===== src/rtl/if_fetch.sv =====
// if_fetch: instruction fetch stage with a 2-entry {pc, inst} queue and flush/discard handling
module if_fetch #(
  parameter logic [31:0] RESET_PC = 32'h0000_0000
) (
  input  logic        clk,
  input  logic        rst,
  input  logic        stall_i,
  input  logic        flush_i,
  input  logic [31:0] new_pc_i,
  output logic        imem_req_o,
  output logic [31:0] imem_addr_o,
  input  logic        imem_ack_i,
  input  logic [31:0] imem_rdata_i,
  output logic        valid_o,
  output logic [31:0] pc_o,
  output logic [31:0] inst_o
);
  typedef enum logic {FETCH, DISCARD} state_t;
  state_t      state;
  logic [1:0]  count;
  logic [31:0] fetch_pc, hold_addr;
  logic [31:0] pc_q [2];
  logic [31:0] inst_q [2];
  logic        ack, pop, slot;
  // a request can only start while count<2 and nothing but an ack grows count, so it stays held
  assign imem_req_o  = rst && (state == DISCARD || count != 2'd2);
  assign imem_addr_o = state == DISCARD ? hold_addr : fetch_pc;
  assign ack         = imem_ack_i && imem_req_o;
  assign valid_o     = count != 2'd0;
  assign pop         = valid_o && !stall_i;
  assign slot        = count[0] && !pop;
  assign pc_o        = valid_o ? pc_q[0] : 32'h0;
  assign inst_o      = valid_o ? inst_q[0] : 32'h0;
  always_ff @(posedge clk or negedge rst)
    if (!rst) begin
      state     <= FETCH;
      count     <= 2'd0;
      fetch_pc  <= RESET_PC;
      hold_addr <= 32'h0;
      pc_q      <= '{default: '0};
      inst_q    <= '{default: '0};
    end else if (flush_i) begin
      count    <= 2'd0;
      fetch_pc <= {new_pc_i[31:2], 2'b00};
      if (state == FETCH && imem_req_o && !ack) begin
        state     <= DISCARD;
        hold_addr <= fetch_pc;
      end else if (ack) state <= FETCH;
    end else if (state == DISCARD) begin
      if (ack) state <= FETCH;
    end else begin
      if (pop) begin
        pc_q[0]   <= pc_q[1];
        inst_q[0] <= inst_q[1];
      end
      if (ack) begin
        pc_q[slot]   <= fetch_pc;
        inst_q[slot] <= imem_rdata_i;
        fetch_pc     <= fetch_pc + 32'd4;
      end
      count <= count + {1'b0, ack} - {1'b0, pop};
    end
endmodule


===== config.mk =====
export PLATFORM = ihp-sg13g2
export DESIGN_NAME = if_fetch
export DESIGN_NICKNAME = d
export VERILOG_FILES = /design/src/rtl/if_fetch.sv
export SDC_FILE = /design/constraint.sdc
export NUM_CORES = 1
export LEC_CHECK = 0
export ABC_CLOCK_PERIOD_IN_PS = 3600
export BUFFER_PORTS_ARGS = -buffer_cell sg13g2_buf_2
export CORE_MARGIN = 20
export CORE_UTILIZATION = 40
export DETAILED_ROUTE_END_ITERATION = 10
export GPL_TIMING_DRIVEN = 0
export PLACE_DENSITY = 0.58
export SKIP_CTS_REPAIR_TIMING = 1
export SLEW_MARGIN = 20
export SYNTH_ARGS = -nofsm -noshare
export SYNTH_HDL_FRONTEND = slang
export SYNTH_SLANG_ARGS = --single-unit

===== constraint.sdc =====
create_clock -name clk -period 3.6 [get_ports clk]
set_input_delay 0.36 -clock clk [delete_from_list [all_inputs] [get_ports clk]]
set_output_delay 0.36 -clock clk [all_outputs]
set_load 0.02 [all_outputs]

# Yosys cells after proc, flatten, opt, wreduce, memory -nomap -nowiden
# Cells that the tools add are included.
dict set report classes {
  div_mod_pow 0
  muxes 25
  eq_ne 3
  add_sub_neg 3
  bitwise_logic 3
  multipliers 0
  reduce_logical 17
  order_cmp 2
  shifts 0
}
# operator count
set op_table {}
lappend op_table {{$mux W32} 13}
lappend op_table {{$bwmux W64} 2}
lappend op_table {{$mux W64} 2}
lappend op_table {{$add A32 B3 Y32 const B} 1}
lappend op_table {{$demux W32 S1} 1}
lappend op_table {{$logic_and A1 B1 Y1} 7}
lappend op_table {{$reduce_and A2 Y1} 3}
lappend op_table {{$mux W1} 5}
lappend op_table {{$mux W2} 2}
lappend op_table {{$ne A2 B2 Y1 const B} 2}
lappend op_table {{$reduce_bool A2 Y1} 2}
lappend op_table {{$logic_not A1 Y1} 3}
lappend op_table {{$ne A3 B1 Y1 const B} 1}
lappend op_table {{$reduce_and A3 Y1} 1}
lappend op_table {{$add A2 B1 Y2} 1}
lappend op_table {{$ge A2 B2 Y1 const B} 1}
lappend op_table {{$lt A2 B1 Y1 const B} 1}
lappend op_table {{$not A1 Y1} 2}
lappend op_table {{$not A1 Y2} 1}
lappend op_table {{$sub A2 B1 Y2} 1}
lappend op_table {{$logic_or A1 B1 Y1} 1}
dict set report word_totals {
  out_inout_bits 98
  mem_bits_ro 0
  ff_bits 195
  latchBits 0
  n_memories 0
  ram_bits 0
}

# Longest topological paths before layout
# Gate-level depths: netlist (run 1).
dict set report depth {
  word_depth 11
  ltp_mapped 9
  depth_no_buf 5
}

# Worst setup path before layout (run 1)
# OpenSTA, ideal clock, no wires.
dict set report synth_path {
  path_kind {input port to flip-flop}
  from {input rst}
  to {register fetch_pc[22]}
  arrival_ps 1179
  required_time_ps 3472
  setup_slack_ps 2293
  setup_time_ps 128
  stages 7
  cell_sequence {nand3b_1 buf_2 nor4_2 buf_8 nand4_1 xor2_1 o21ai_1}
}
dict set report synth_between {
  elab_chain_len 4
}
# item line_no
set synth_rtl {}
lappend synth_rtl {{start: declaration} 6} ;# input logic rst,
lappend synth_rtl {{$logic_and A1 B1 Y1} 26} ;# assign imem_req_o = rst && (state == DISCARD || count != 2'd2);
lappend synth_rtl {{$logic_and A1 B1 Y1} 28} ;# assign ack = imem_ack_i && imem_req_o;
lappend synth_rtl {{$reduce_bool A2 Y1 (no line)} --}
lappend synth_rtl {{$reduce_and A2 Y1 (no line)} --}
lappend synth_rtl {{end signal: assignment} 44} ;# fetch_pc <= {new_pc_i[31:2], 2'b00};
lappend synth_rtl {{end signal: assignment} 59} ;# fetch_pc <= fetch_pc + 32'd4;
lappend synth_rtl {{end: declaration} 21} ;# logic [31:0] fetch_pc, hold_addr;
# No other way between the ends.
# A chain may end at the register's enable or synchronous reset.

# Final worst setup path (run 1)
dict set report layout_path {
  from {input rst}
  to {register inst_q[59] (netlist bit)}
}
dict set report layout_between {
  elab_chain_len 3
}
# item line_no
set layout_rtl {}
lappend layout_rtl {{$logic_and A1 B1 Y1} 26}
lappend layout_rtl {{$logic_and A1 B1 Y1} 28}
lappend layout_rtl {{$mux W64} 56} ;# if (ack) begin
lappend layout_rtl {{end signal: indexed assignment} 58} ;# inst_q[slot] <= imem_rdata_i;
lappend layout_rtl {{end: declaration} 23} ;# logic [31:0] inst_q [2];
# No other way between the ends.

==> results of run 1 <==
-- metal layers --
layer / global-route usage / part of all wire / vias up
Metal5: 0 / 0 / -
Metal4: 0 / 0.018 / 0
Metal3: 0.144 / 0.47 / 94
Metal2: 0.206 / 0.51 / 3358
Metal1: - / - / 3891
-- power by group through the flow --
stage / clock network [mW] / registers, mW / logic [mW]
after floorplan: 0 / 3.44 / 0.546
after global placement: 0 / 3.48 / 0.812
after detailed placement: 0 / 3.46 / 0.857
after CTS: 2.00 / 3.44 / 0.864
after global routing: 2.09 / 3.46 / 0.945
final: 1.98 / 3.44 / 0.849
-- Yosys cell counts (all sizes together) --
| cell type | count |
|---|---|
| a21oi | 4 |
| a221oi | 2 |
| a22oi | 64 |
| and2 | 7 |
| and3 | 4 |
| and4 | 3 |
| buf | 99 |
| dfrbpq | 188 |
| inv | 69 |
| mux2 | 118 |
| nand2 | 47 |
| nand2b | 64 |
| nand3 | 14 |
| nand3b | 1 |
| nand4 | 15 |
| nor2 | 71 |
| nor2b | 2 |
| nor3 | 5 |
| nor4 | 9 |
| o21ai | 100 |
| or2 | 1 |
| or3 | 2 |
| or4 | 3 |
| tielo | 1 |
| xnor2 | 13 |
| xor2 | 16 |
-- worst max path at each step --
| stage | startpoint | to | slack (ns) | cells after the start |
|---|---|---|---|---|
| detailed placement | rst | inst_q[61] | 0.83 | 14 |
| CTS | rst | inst_q[58] | 1.20 | 14 |
| global placement | rst | pc_q[49] | -0.43 | 8 |
| floorplan | rst | fetch_pc[22] | 2.29 | 7 |
| global route | rst | inst_q[55] | 1.01 | 14 |
| finish | rst | inst_q[59] | 1.29 | 14 |
-- worst register-to-register path: stages (launching register included) --
cell      delay (ns)
dfrbpq_1        0.16
buf_2           0.07
buf_1           0.13
nor2_1          0.08
buf_2           0.12
buf_1           0.28
nor2_1          0.11
o21ai_1         0.11
buf_2           0.12
buf_1           0.26
buf_2           0.17
buf_1           0.19
a22oi_1         0.11
-- per-stage QoR --
stage / instances / setup slack, ns / utilization
detailed placement: 1181 / 0.830 / 0.465
CTS: 1234 / 1.20 / 0.502
global placement: 1084 / -0.432 / 0.448
finish: 1234 / 1.29 / 0.502
global route: 1234 / 1.01 / 0.502
floorplan: 923 / 2.29 / -
-- flip-flops by register name, indices dropped and copies added, names as in the netlist --
name / cells
inst_q: 64
hold_addr: 30
state: 1
fetch_pc: 30
pc_q: 61
count: 2
-- final cells by class --
class	count	area, sq um	share of cell area
clock inverter	4	21.8	0.00105
sequential	188	9210	0.446
timing repair buffer	258	2160	0.105
tie	2	14.5	0.000703
inverter	69	376	0.0182
clock buffer	49	1500	0.0728
multi-input combinational	565	6410	0.310
buffer	99	958	0.0464
-- logic make-up after synthesis --
family,count (synthesis),synth area share
other cells,1,0.000428
flops,188,0.543
xor+xnor,29,0.0248
mux,118,0.126
simple gates,248,0.128
compound gates,170,0.0983
buf+inv,168,0.0787
==> summary.txt, run 1 <==
unrepaired setup endpoints after global routing - no
max frequency - 432 MHz
CP cell instances - buf_2 > buf_1 > buf_1 > buf_1 > nand2_1 > a221oi_1 > buf_2 > buf_1 > o21ai_1 > buf_2 > buf_1 > buf_2 > buf_1 > a22oi_1
Max Cap Viol - 0
All-Layer GR Usage - 0.0859
Metal4 routed wirelength - 726 um
Final Routed Wirelength - 39500 um
vias in the first global route - 8028
most frequent cells in the layout - 203 x buf_2, 188 x dfrbpq_1, 142 x buf_1, 118 x mux2_1, 100 x o21ai_1
Die Y - 246 um
initial antenna violation count - 0
max-fanout violation count - 1
Fillers - 2384
status - finished, violations left
Worst Setup End Kind - register
CTS sink cnt - 188
placed cell areas - 0.0191 sq mm
routability cong. - 0.560
Synth Register Bits - 188
cts bufs inserted - 49
WP data required - 3.84 ns
# setup viols final - 0
DR vias - 7343
root buffer cell - buf_8
Peak VDD IR - 0.00400 V
nets@finish - 1301
Worst Hold Launch - new_pc_i[14]
Synth warnings - 1
tap cells - 0
Critical Path Source Type - input port
diode count - 0
combinational power share - 0.135
Yosys cell types - 35
Die W - 246 um
Worst-Margin Slew - 0.367 ns
Mapped Area - 0.0170 sq mm
area grow syn2layout - 21.8%
Synth Area per Inst - 18.4 sq um
DR WL/cell - 32.0 um
fin. max-slew vios - 0
H-tree depth - 5
first-pass GRT wire length - 59200 um
Int Pwr - 5.05 mW
critical-path cell with the highest stage delay - buf_1
largest net degree at the start of global routing - 17
# IOs - 167
failing checks - max-fanout violations
FF-to-FF Start - count[1]
commonest non-fill, non-tap cell in the layout - buf_2
total chip power - 6.27 mW
largest area contributor in the netlist - dfrbpq_1
DP HPWL - 31000 um
initial cell density of the core - 0.412
Hold Vio Cnt, Final - 0
CP top delay family - buffers and inverters
fraction of layout cells with a size suffix above 1 - 0.220
GRT overflow - 0
Setup CP Type - input port to register
R2R Setup Slk - 1.55 ns
CTS tree - built
Design Area, Final - 0.0207 sq mm
Final Skew - 0.00716 ns
CP dominant cell by count - buf_1
number of remaining DRC errors - 0
critical path arrival - 2.55 ns
Total Die Area - 0.0605 sq mm
setup TNS - 0 ns
Pwr Density - 304 mW/mm^2
sequential power share - 0.549
largest cells by area after synthesis - dfrbpq_1 54%, mux2_1 13%, o21ai_1 5.4%, a22oi_1 4.1%, nand2b_1 3.4%
I/O Buffers - 161
Rel. slew slack - 0.854
Tmin final - 2.31 ns
Clock Pin Slew Worst Setup and Hold Paths - 0.03 ns
DRT Metal2 WL - 20300 um
Final Cycle Share - 0.643
register area share after synthesis - 0.543
Core Area - 0.0412 sq mm
switching pwr - 1.22 mW
Clk Latency, worst-skew pair - 0.38 ns
hold crit path type - input port to register
R2R depth - 12
ANT nets after route - 0
num rows - 53
Worst Hold Path EP - fetch_pc[14]
iteration count of the initial detailed-routing pass - 4
Crit Path Max Fanout - 8
initial drt markers - 270
Max stage delay on crit path - 0.24 ns
worst path bufs/invs - 10
routed wl Metal3 - 18500 um
RR Endpoint - inst_q[59]
DR vias/cell - 5.95
clock group share of total power - 0.316
switching part of the total - 0.194
Gate Count Post-Synth - 922
minimum hold slack - 0.151 ns
top-area cell type share of the netlist area - 0.543
Max clock buf depth - 3
leakage - 1410 nW
Hold Path Depth - 3
Note: power is estimated with default switching activity, not from simulation.
==> run 2: changes to the inputs <==
--- a/config.mk
+++ b/config.mk
@@ -5,7 +5,8 @@
 export SDC_FILE = /design/constraint.sdc
 export NUM_CORES = 1
 export LEC_CHECK = 0
-export ABC_CLOCK_PERIOD_IN_PS = 3600
+export ABC_AREA = 1
+export ABC_CLOCK_PERIOD_IN_PS = 2200
 export BUFFER_PORTS_ARGS = -buffer_cell sg13g2_buf_2
 export CORE_MARGIN = 20
 export CORE_UTILIZATION = 40
==> constraint.sdc (replaced) <==
create_clock -name clk -period 2.2 [get_ports clk]
set_input_delay 0.22 -clock clk [delete_from_list [all_inputs] [get_ports clk]]
set_output_delay 0.22 -clock clk [all_outputs]
set_load 0.02 [all_outputs]
==> summary.txt, run 2 <==
tap cells - 0 (unchanged)
Tmin final - 2.18 ns
fraction of layout cells with a size suffix above 1 - 0.153 (-0.0663)
Synth Register Bits - 188 (unchanged)
Die W - 245 um (-0.26%)
Peak VDD IR - 0.0112 V (+180%)
max reg flops - 64 (unchanged)
DR WL/cell - 28.5 um (-11%)
Die Y - 245 um (-0.26%)
Top Registers - inst_q x64, pc_q x61
DR vias/cell - 5.88 (-1.3%)
area grow syn2layout - 23.4%
leakage - 1360 nW (-3.7%)
Final Cycle Share - 0.992
H-tree depth - 5 (unchanged)
Design Area, Final - 0.0208 sq mm (+0.68%)
initial antenna violation count - 0 (unchanged)
Worst Setup End Kind - register
# setup viols final - 0 (unchanged)
Int Pwr - 9.35 mW (+85%)
largest net degree at the start of global routing - 17 (unchanged)
count leader, synth - o21ai_1
Yosys cell types - 20 (-43%)
vias in the first global route - 9074 (+13%)
CTS tree - built
critical path arrival - 2.42 ns (-0.13 ns)
iteration count of the initial detailed-routing pass - 4 (unchanged)
total chip power - 12.4 mW (+98%)
Crit Path Max Fanout - 6 (-2)
DRT Metal2 WL - 22300 um (+9.9%)
Rel. slew slack - 0.868 (+0.0149)
num rows - 53 (unchanged)
Max Cap Viol - 0 (unchanged)
post-route insts no fill - 1487 (+21%)
Core Area - 0.0411 sq mm (-0.23%)
Setup CP Type - register to register
Hold Vio Cnt, Final - 0 (unchanged)
Fillers - 2481 (+4.1%)
commonest non-fill, non-tap cell in the layout - o21ai_1
Mapped Area - 0.0169 sq mm (-0.61%)
WP data required - 2.44 ns (-1.40 ns)
Worst-Margin Slew - 0.330 ns (-0.0375 ns)
placed cell areas - 0.0191 sq mm (-0.20%)
cts bufs inserted - 49 (unchanged)
R2R depth - 13 (+1)
DP HPWL - 33000 um (+6.4%)
diode count - 0 (unchanged)
switching part of the total - 0.247 (+0.0533)
combinational power share - 0.207 (+0.072)
I/O Buffers - 161 (unchanged)
Synth Area per Inst - 14.7 sq um (-20%)
CP dominant cell by count - nor3_2
fin util - 0.506 (+0.00458)
Metal4 routed wirelength - 968 um (+33%)
largest area contributor in the netlist - dfrbpq_1
clock group share of total power - 0.261 (-0.055)
Most used DFF post-synth - dfrbpq_1
ANT nets after route - 0 (unchanged)
number of remaining DRC errors - 0 (unchanged)
Synth warnings - 1 (unchanged)
Pwr Density - 597 mW/mm^2 (+97%)
All-Layer GR Usage - 0.0916 (+0.00567)
initial drt markers - 400 (+48%)
switching pwr - 3.07 mW (+150%)
setup TNS - 0 ns (unchanged)
Clk Latency, worst-skew pair - 0.37 ns (about the same)
top-area cell type share of the netlist area - 0.546 (+0.00328)
unrepaired setup endpoints after global routing - yes
hold crit path type - input port to register
largest cells by area after synthesis - dfrbpq_1 55%, o21ai_1 15%, nand2_1 9.9%, nand3_1 4.8%, inv_1 4.6%
initial cell density of the core - 0.410 (-0.00155)
Critical Path Source Type - register
most instantiated cells after synthesis - 271 x o21ai_1, 231 x nand2_1, 188 x dfrbpq_1
CP cell instances - nand3_1 > nor3_2 > nand4_1 > nor3_2 > nand4_1 > buf_4 > nor3_2 > nand4_1 > buf_4 > nor3_2 > nand3_1 > xnor2_1 > o21ai_1
root buffer cell - buf_8
most frequent cells in the layout - 271 x o21ai_1, 230 x nand2_1, 200 x buf_1, 185 x dfrbpq_1, 167 x buf_2
register area share after synthesis - 0.546 (+0.00328)
Max stage delay on crit path - 0.20 ns (-0.04 ns)
status - finished, violations left
critical-path cell with the highest stage delay - dfrbpq_2
Gate Count Post-Synth - 1146 (+24%)
Top reg by flops - inst_q
placed cell count - 1414 (+20%)
nets@finish - 1554 (+19%)
failing checks - max-fanout violations
DR vias - 8737 (+19%)
fin. max-slew vios - 0 (unchanged)
# IOs - 167 (unchanged)
Total Die Area - 0.0602 sq mm (-0.51%)
GRT overflow - 0 (unchanged)
Hold Path Depth - 3 (unchanged)
routability cong. - 0.544 (-2.8%)
first-pass GRT wire length - 63900 um (+7.9%)
CTS sink cnt - 188 (unchanged)
max-fanout violation count - 1 (unchanged)
Final Routed Wirelength - 42300 um (+7.1%)
Max clock buf depth - 3 (unchanged)
routed wl Metal3 - 19100 um (+3.1%)
max frequency - 458 MHz
sequential power share - 0.532 (-0.017)
max layer used - Metal4
Final Skew - 0.00368 ns (-0.00348 ns)
Clock Pin Slew Worst Setup and Hold Paths - 0.03 ns (about the same)
run 2: cell count changes in the layout (fill, tap and decap cells not counted), moves of 36 or more:
cell      previous run  this run
buf_1              142       200
mux2_1             118         0
inv_1               73       143
a22oi_1             64        17
nand2_1             46       230
o21ai_1            100       271
buf_2              203       167
nand3_1             14        90
nand2b_1            64         3
run 2: cells by family after synthesis:
| family | count (synthesis) | synth area share |
|---|---|---|
| compound gates | 298 | 0.163 |
| xor+xnor | 15 | 0.0129 |
| buf+inv | 224 | 0.0821 |
| flops | 188 | 0.546 |
| other cells | 1 | 0.000431 |
| simple gates | 420 | 0.195 |
run 2: metrics by stage:
stage / hold WS [ns] / setup WS, ns
2_1_floorplan: 0.254 / 0.307
3_3_place_gp: 0.265 / -2.21
3_5_place_dp: 0.268 / -0.580
4_1_cts: -0.00919 / -0.184
5_1_grt: 0.00430 / -0.158
6_report: 0.0256 / 0.0181
run 2: worst max-delay path, delay by kind of cell (launching register included):
family	cells	cell delay (ns)
simple gates	9	1.39
buf+inv	2	0.23
xor+xnor	1	0.14
compound gates	1	0.09
flops	1	0.20
run 2: cell type report:
class	count	area, sq um	area share
multi-input combinational	733	6260	0.301
tie	2	14.5	0.000698
clock inverter	4	21.8	0.00105
clock buffer	49	1500	0.0723
inverter	141	771	0.0371
timing repair buffer	287	2390	0.115
buffer	83	621	0.0298
sequential	188	9220	0.443
run 2: power groups by stage:
stage	registers, mW	clock network [mW]	logic [mW]
CTS	6.61	3.27	2.59
detailed placement	6.65	0	2.57
finish	6.61	3.24	2.57
global placement	6.65	0	2.40
floorplan	6.57	0	1.56
global route	6.68	3.41	2.89
run 2: per-layer routing:
metal,up-vias,global-route usage
Metal1,4543,-
Metal3,155,0.149
Metal5,-,0
Metal2,4039,0.226
Metal4,0,0
run 2: path summary, 6_finish.rpt:
check,startpoint,endpoint,slack [ns]
setup / recovery,fetch_pc[2],fetch_pc[27],0.02
hold / removal,new_pc_i[9],fetch_pc[9],0.03
setup reg to reg,fetch_pc[2],fetch_pc[27],0.02
hold reg to reg,pc_q[33],pc_q[33],0.27
max in group asynchronous,rst,inst_q[9],1.36
min in group asynchronous,rst,state,0.23
==> run 3: changes to the inputs <==
--- a/config.mk
+++ b/config.mk
@@ -6,13 +6,13 @@
 export NUM_CORES = 1
 export LEC_CHECK = 0
 export ABC_AREA = 1
-export ABC_CLOCK_PERIOD_IN_PS = 2200
-export BUFFER_PORTS_ARGS = -buffer_cell sg13g2_buf_2
+export ABC_CLOCK_PERIOD_IN_PS = 2300
 export CORE_MARGIN = 20
 export CORE_UTILIZATION = 40
 export DETAILED_ROUTE_END_ITERATION = 10
+export DONT_BUFFER_PORTS = 1
 export GPL_TIMING_DRIVEN = 0
-export PLACE_DENSITY = 0.58
+export PLACE_DENSITY = 0.53
 export SKIP_CTS_REPAIR_TIMING = 1
 export SLEW_MARGIN = 20
 export SYNTH_ARGS = -nofsm -noshare
==> constraint.sdc (replaced) <==
create_clock -name clk -period 2.3 [get_ports clk]
set_input_delay 0.23 -clock clk [delete_from_list [all_inputs] [get_ports clk]]
set_output_delay 0.23 -clock clk [all_outputs]
set_load 0.02 [all_outputs]
==> summary.txt, run 3 (same netlist as run 2, synthesis figures left out) <==
Final Cycle Share - 0.924 (-0.0675)
number of remaining DRC errors - 0 (unchanged)
Core Area - 0.0411 sq mm (unchanged)
most frequent cells in the layout - 271 x o21ai_1, 230 x nand2_1, 185 x dfrbpq_1, 169 x buf_1, 144 x inv_1
Clk Latency, worst-skew pair - 0.37 ns (about the same)
Final Skew - 0.00346 ns (-0.000213 ns)
routed wl Metal3 - 18600 um (-2.3%)
area grow syn2layout - 18.6%
Worst Setup End Kind - register
initial antenna violation count - 0 (unchanged)
CP cell instances - nand3_1 > nor3_2 > nand4_1 > buf_2 > nor3_2 > nand4_1 > buf_4 > nor3_2 > nand4_1 > buf_4 > nor3_2 > nand3_1 > xnor2_1 > o21ai_1
critical-path cell with the highest stage delay - dfrbpq_2
routability cong. - 0.540 (-0.64%)
setup TNS - 0 ns (unchanged)
Pwr Density - 580 mW/mm^2 (-2.9%)
failing checks - negative hold slack, max-fanout violations
diode count - 0 (unchanged)
Die Y - 245 um (unchanged)
Design Area, Final - 0.0200 sq mm (-3.9%)
H-tree depth - 5 (unchanged)
DP HPWL - 30000 um (-8.9%)
worst path bufs/invs - 3 (+1)
Peak VDD IR - 0.00703 V (-38%)
Final Routed Wirelength - 41100 um (-2.8%)
FF-to-FF Start - fetch_pc[2]
RR Endpoint - fetch_pc[27]
nets@finish - 1417 (-8.8%)
Die W - 245 um (unchanged)
num rows - 53 (unchanged)
Rel. slew slack - 0.838 (-0.0303)
# IOs - 167 (unchanged)
R2R Setup Slk - 0.17 ns (+0.16 ns)
Clock Pin Slew Worst Setup and Hold Paths - 0.03 ns (about the same)
All-Layer GR Usage - 0.0885 (-0.00306)
setup ws final - 0.174 ns (+0.156 ns)
tap cells - 0 (unchanged)
placed cell areas - 0.0174 sq mm (-8.9%)
ANT nets after route - 0 (unchanged)
CP top delay family - simple AND/OR/NAND/NOR gates
initial cell density of the core - 0.410 (unchanged)
dpl ws - -0.553 ns (+0.0275 ns)
critical path launch point - fetch_pc[2]
Max clock buf depth - 3 (unchanged)
cts bufs inserted - 49 (unchanged)
root buffer cell - buf_8
minimum hold slack - -0.0207 ns (-0.0463 ns)
first-pass GRT wire length - 60700 um (-4.9%)
Worst-Margin Slew - 0.406 ns (+0.0759 ns)
fin. max-slew vios - 0 (unchanged)
Top reg by flops - inst_q
DR vias/cell - 6.10 (+3.8%)
I/O Buffers - 0 (-100%)
DRT Metal2 WL - 21900 um (-1.5%)
Total Die Area - 0.0602 sq mm (unchanged)
Max Cap Viol - 0 (unchanged)
WP data required - 2.54 ns (+0.10 ns)
DR WL/cell - 30.5 um (+7.0%)
largest net degree at the start of global routing - 190 (+173)
Crit Path Max Fanout - 5 (-1)
status - finished, violations left
# setup viols final - 0 (unchanged)
DR vias - 8234 (-5.8%)
Top Registers - inst_q x64, pc_q x61
CTS tree - built
max reg flops - 64 (unchanged)
fraction of layout cells with a size suffix above 1 - 0.0511 (-0.102)
leakage - 1420 nW (+4.3%)
critical path arrival - 2.36 ns (-0.06 ns)
commonest non-fill, non-tap cell in the layout - o21ai_1
Metal4 routed wirelength - 544 um (-44%)
max-fanout violation count - 1 (unchanged)
initial drt markers - 434 (+8.5%)
CP dominant cell by count - nor3_2
Hold Vio Cnt, Final - 4 (+4)
vias in the first global route - 8487 (-6.5%)
max frequency - 470 MHz (+2.6%)
Max stage delay on crit path - 0.19 ns (about the same)
fin util - 0.487 (-0.0195)
Critical Path Source Type - register
Tmin final - 2.13 ns (-0.0561 ns)
unrepaired setup endpoints after global routing - yes
R2R depth - 14 (+1)
hold crit path type - input port to async pin
Setup CP Type - register to register
iteration count of the initial detailed-routing pass - 4 (unchanged)
CTS sink cnt - 188 (unchanged)
GRT overflow - 0 (unchanged)
## run 3: cell types whose count changed in the layout (fill, tap and decap cells not counted)
cell	change
dlygate4sd3_1	+53
inv_1	+1
and2_1	-1
buf_1	-31
inv_2	-1
buf_2	-159
and2_2	+1
## run 3: how the worst max path moves through the flow
stage / slack (ns) / endpoint / cells past startpoint
2_1_floorplan: 0.41 / fetch_pc[27] / 13
3_3_place_gp: -0.26 / pc_q[37] / 10
3_5_place_dp: -0.55 / pc_q[35] / 12
4_1_cts: -0.31 / pc_q[37] / 14
5_1_grt: -0.04 / fetch_pc[31] / 17
6_report: 0.17 / fetch_pc[27] / 14
## run 3: cell type report
type / count / area (sq um)
flip-flops and latches: 188 / 9220
plain buffers: 83 / 621
multi-input cells: 733 / 6260
tie cells: 2 / 14.5
fillers: 2462 / 21100
clock buffers: 49 / 1500
repair buffers: 150 / 1590
clock inverters: 4 / 21.8
inverters: 141 / 769
## run 3: per-layer routing
layer	vias up	global-route usage	part of all wire
Metal5	-	0	0
Metal4	0	0.00130	0.013
Metal3	81	0.146	0.45
Metal2	3878	0.214	0.53
Metal1	4275	-	-
## run 3: where the power goes
| part | total [mW] | switching (mW) | internal, mW |
|---|---|---|---|
| registers | 6.32 | 0.290 | 6.03 |
| clock network | 3.09 | 1.02 | 2.07 |
| logic | 2.19 | 1.51 | 0.678 |
## run 3: stage by stage
| stage | total power, mW | cells |
|---|---|---|
| 6_report | 11.6 | 1350 |
| 5_1_grt | 12.2 | 1350 |
| 4_1_cts | 11.6 | 1272 |
| 3_5_place_dp | 8.48 | 1219 |
| 3_3_place_gp | 8.33 | 1147 |
| 2_1_floorplan | 7.77 | 1147 |
## run 3: worst reg2reg max path, delay by kind of cell, from the launching register on
kind            cells  stage delay (ns)
compound gates      1             0.11
simple gates        9             1.21
xor+xnor            1             0.14
flops               1             0.19
buf+inv             3             0.34
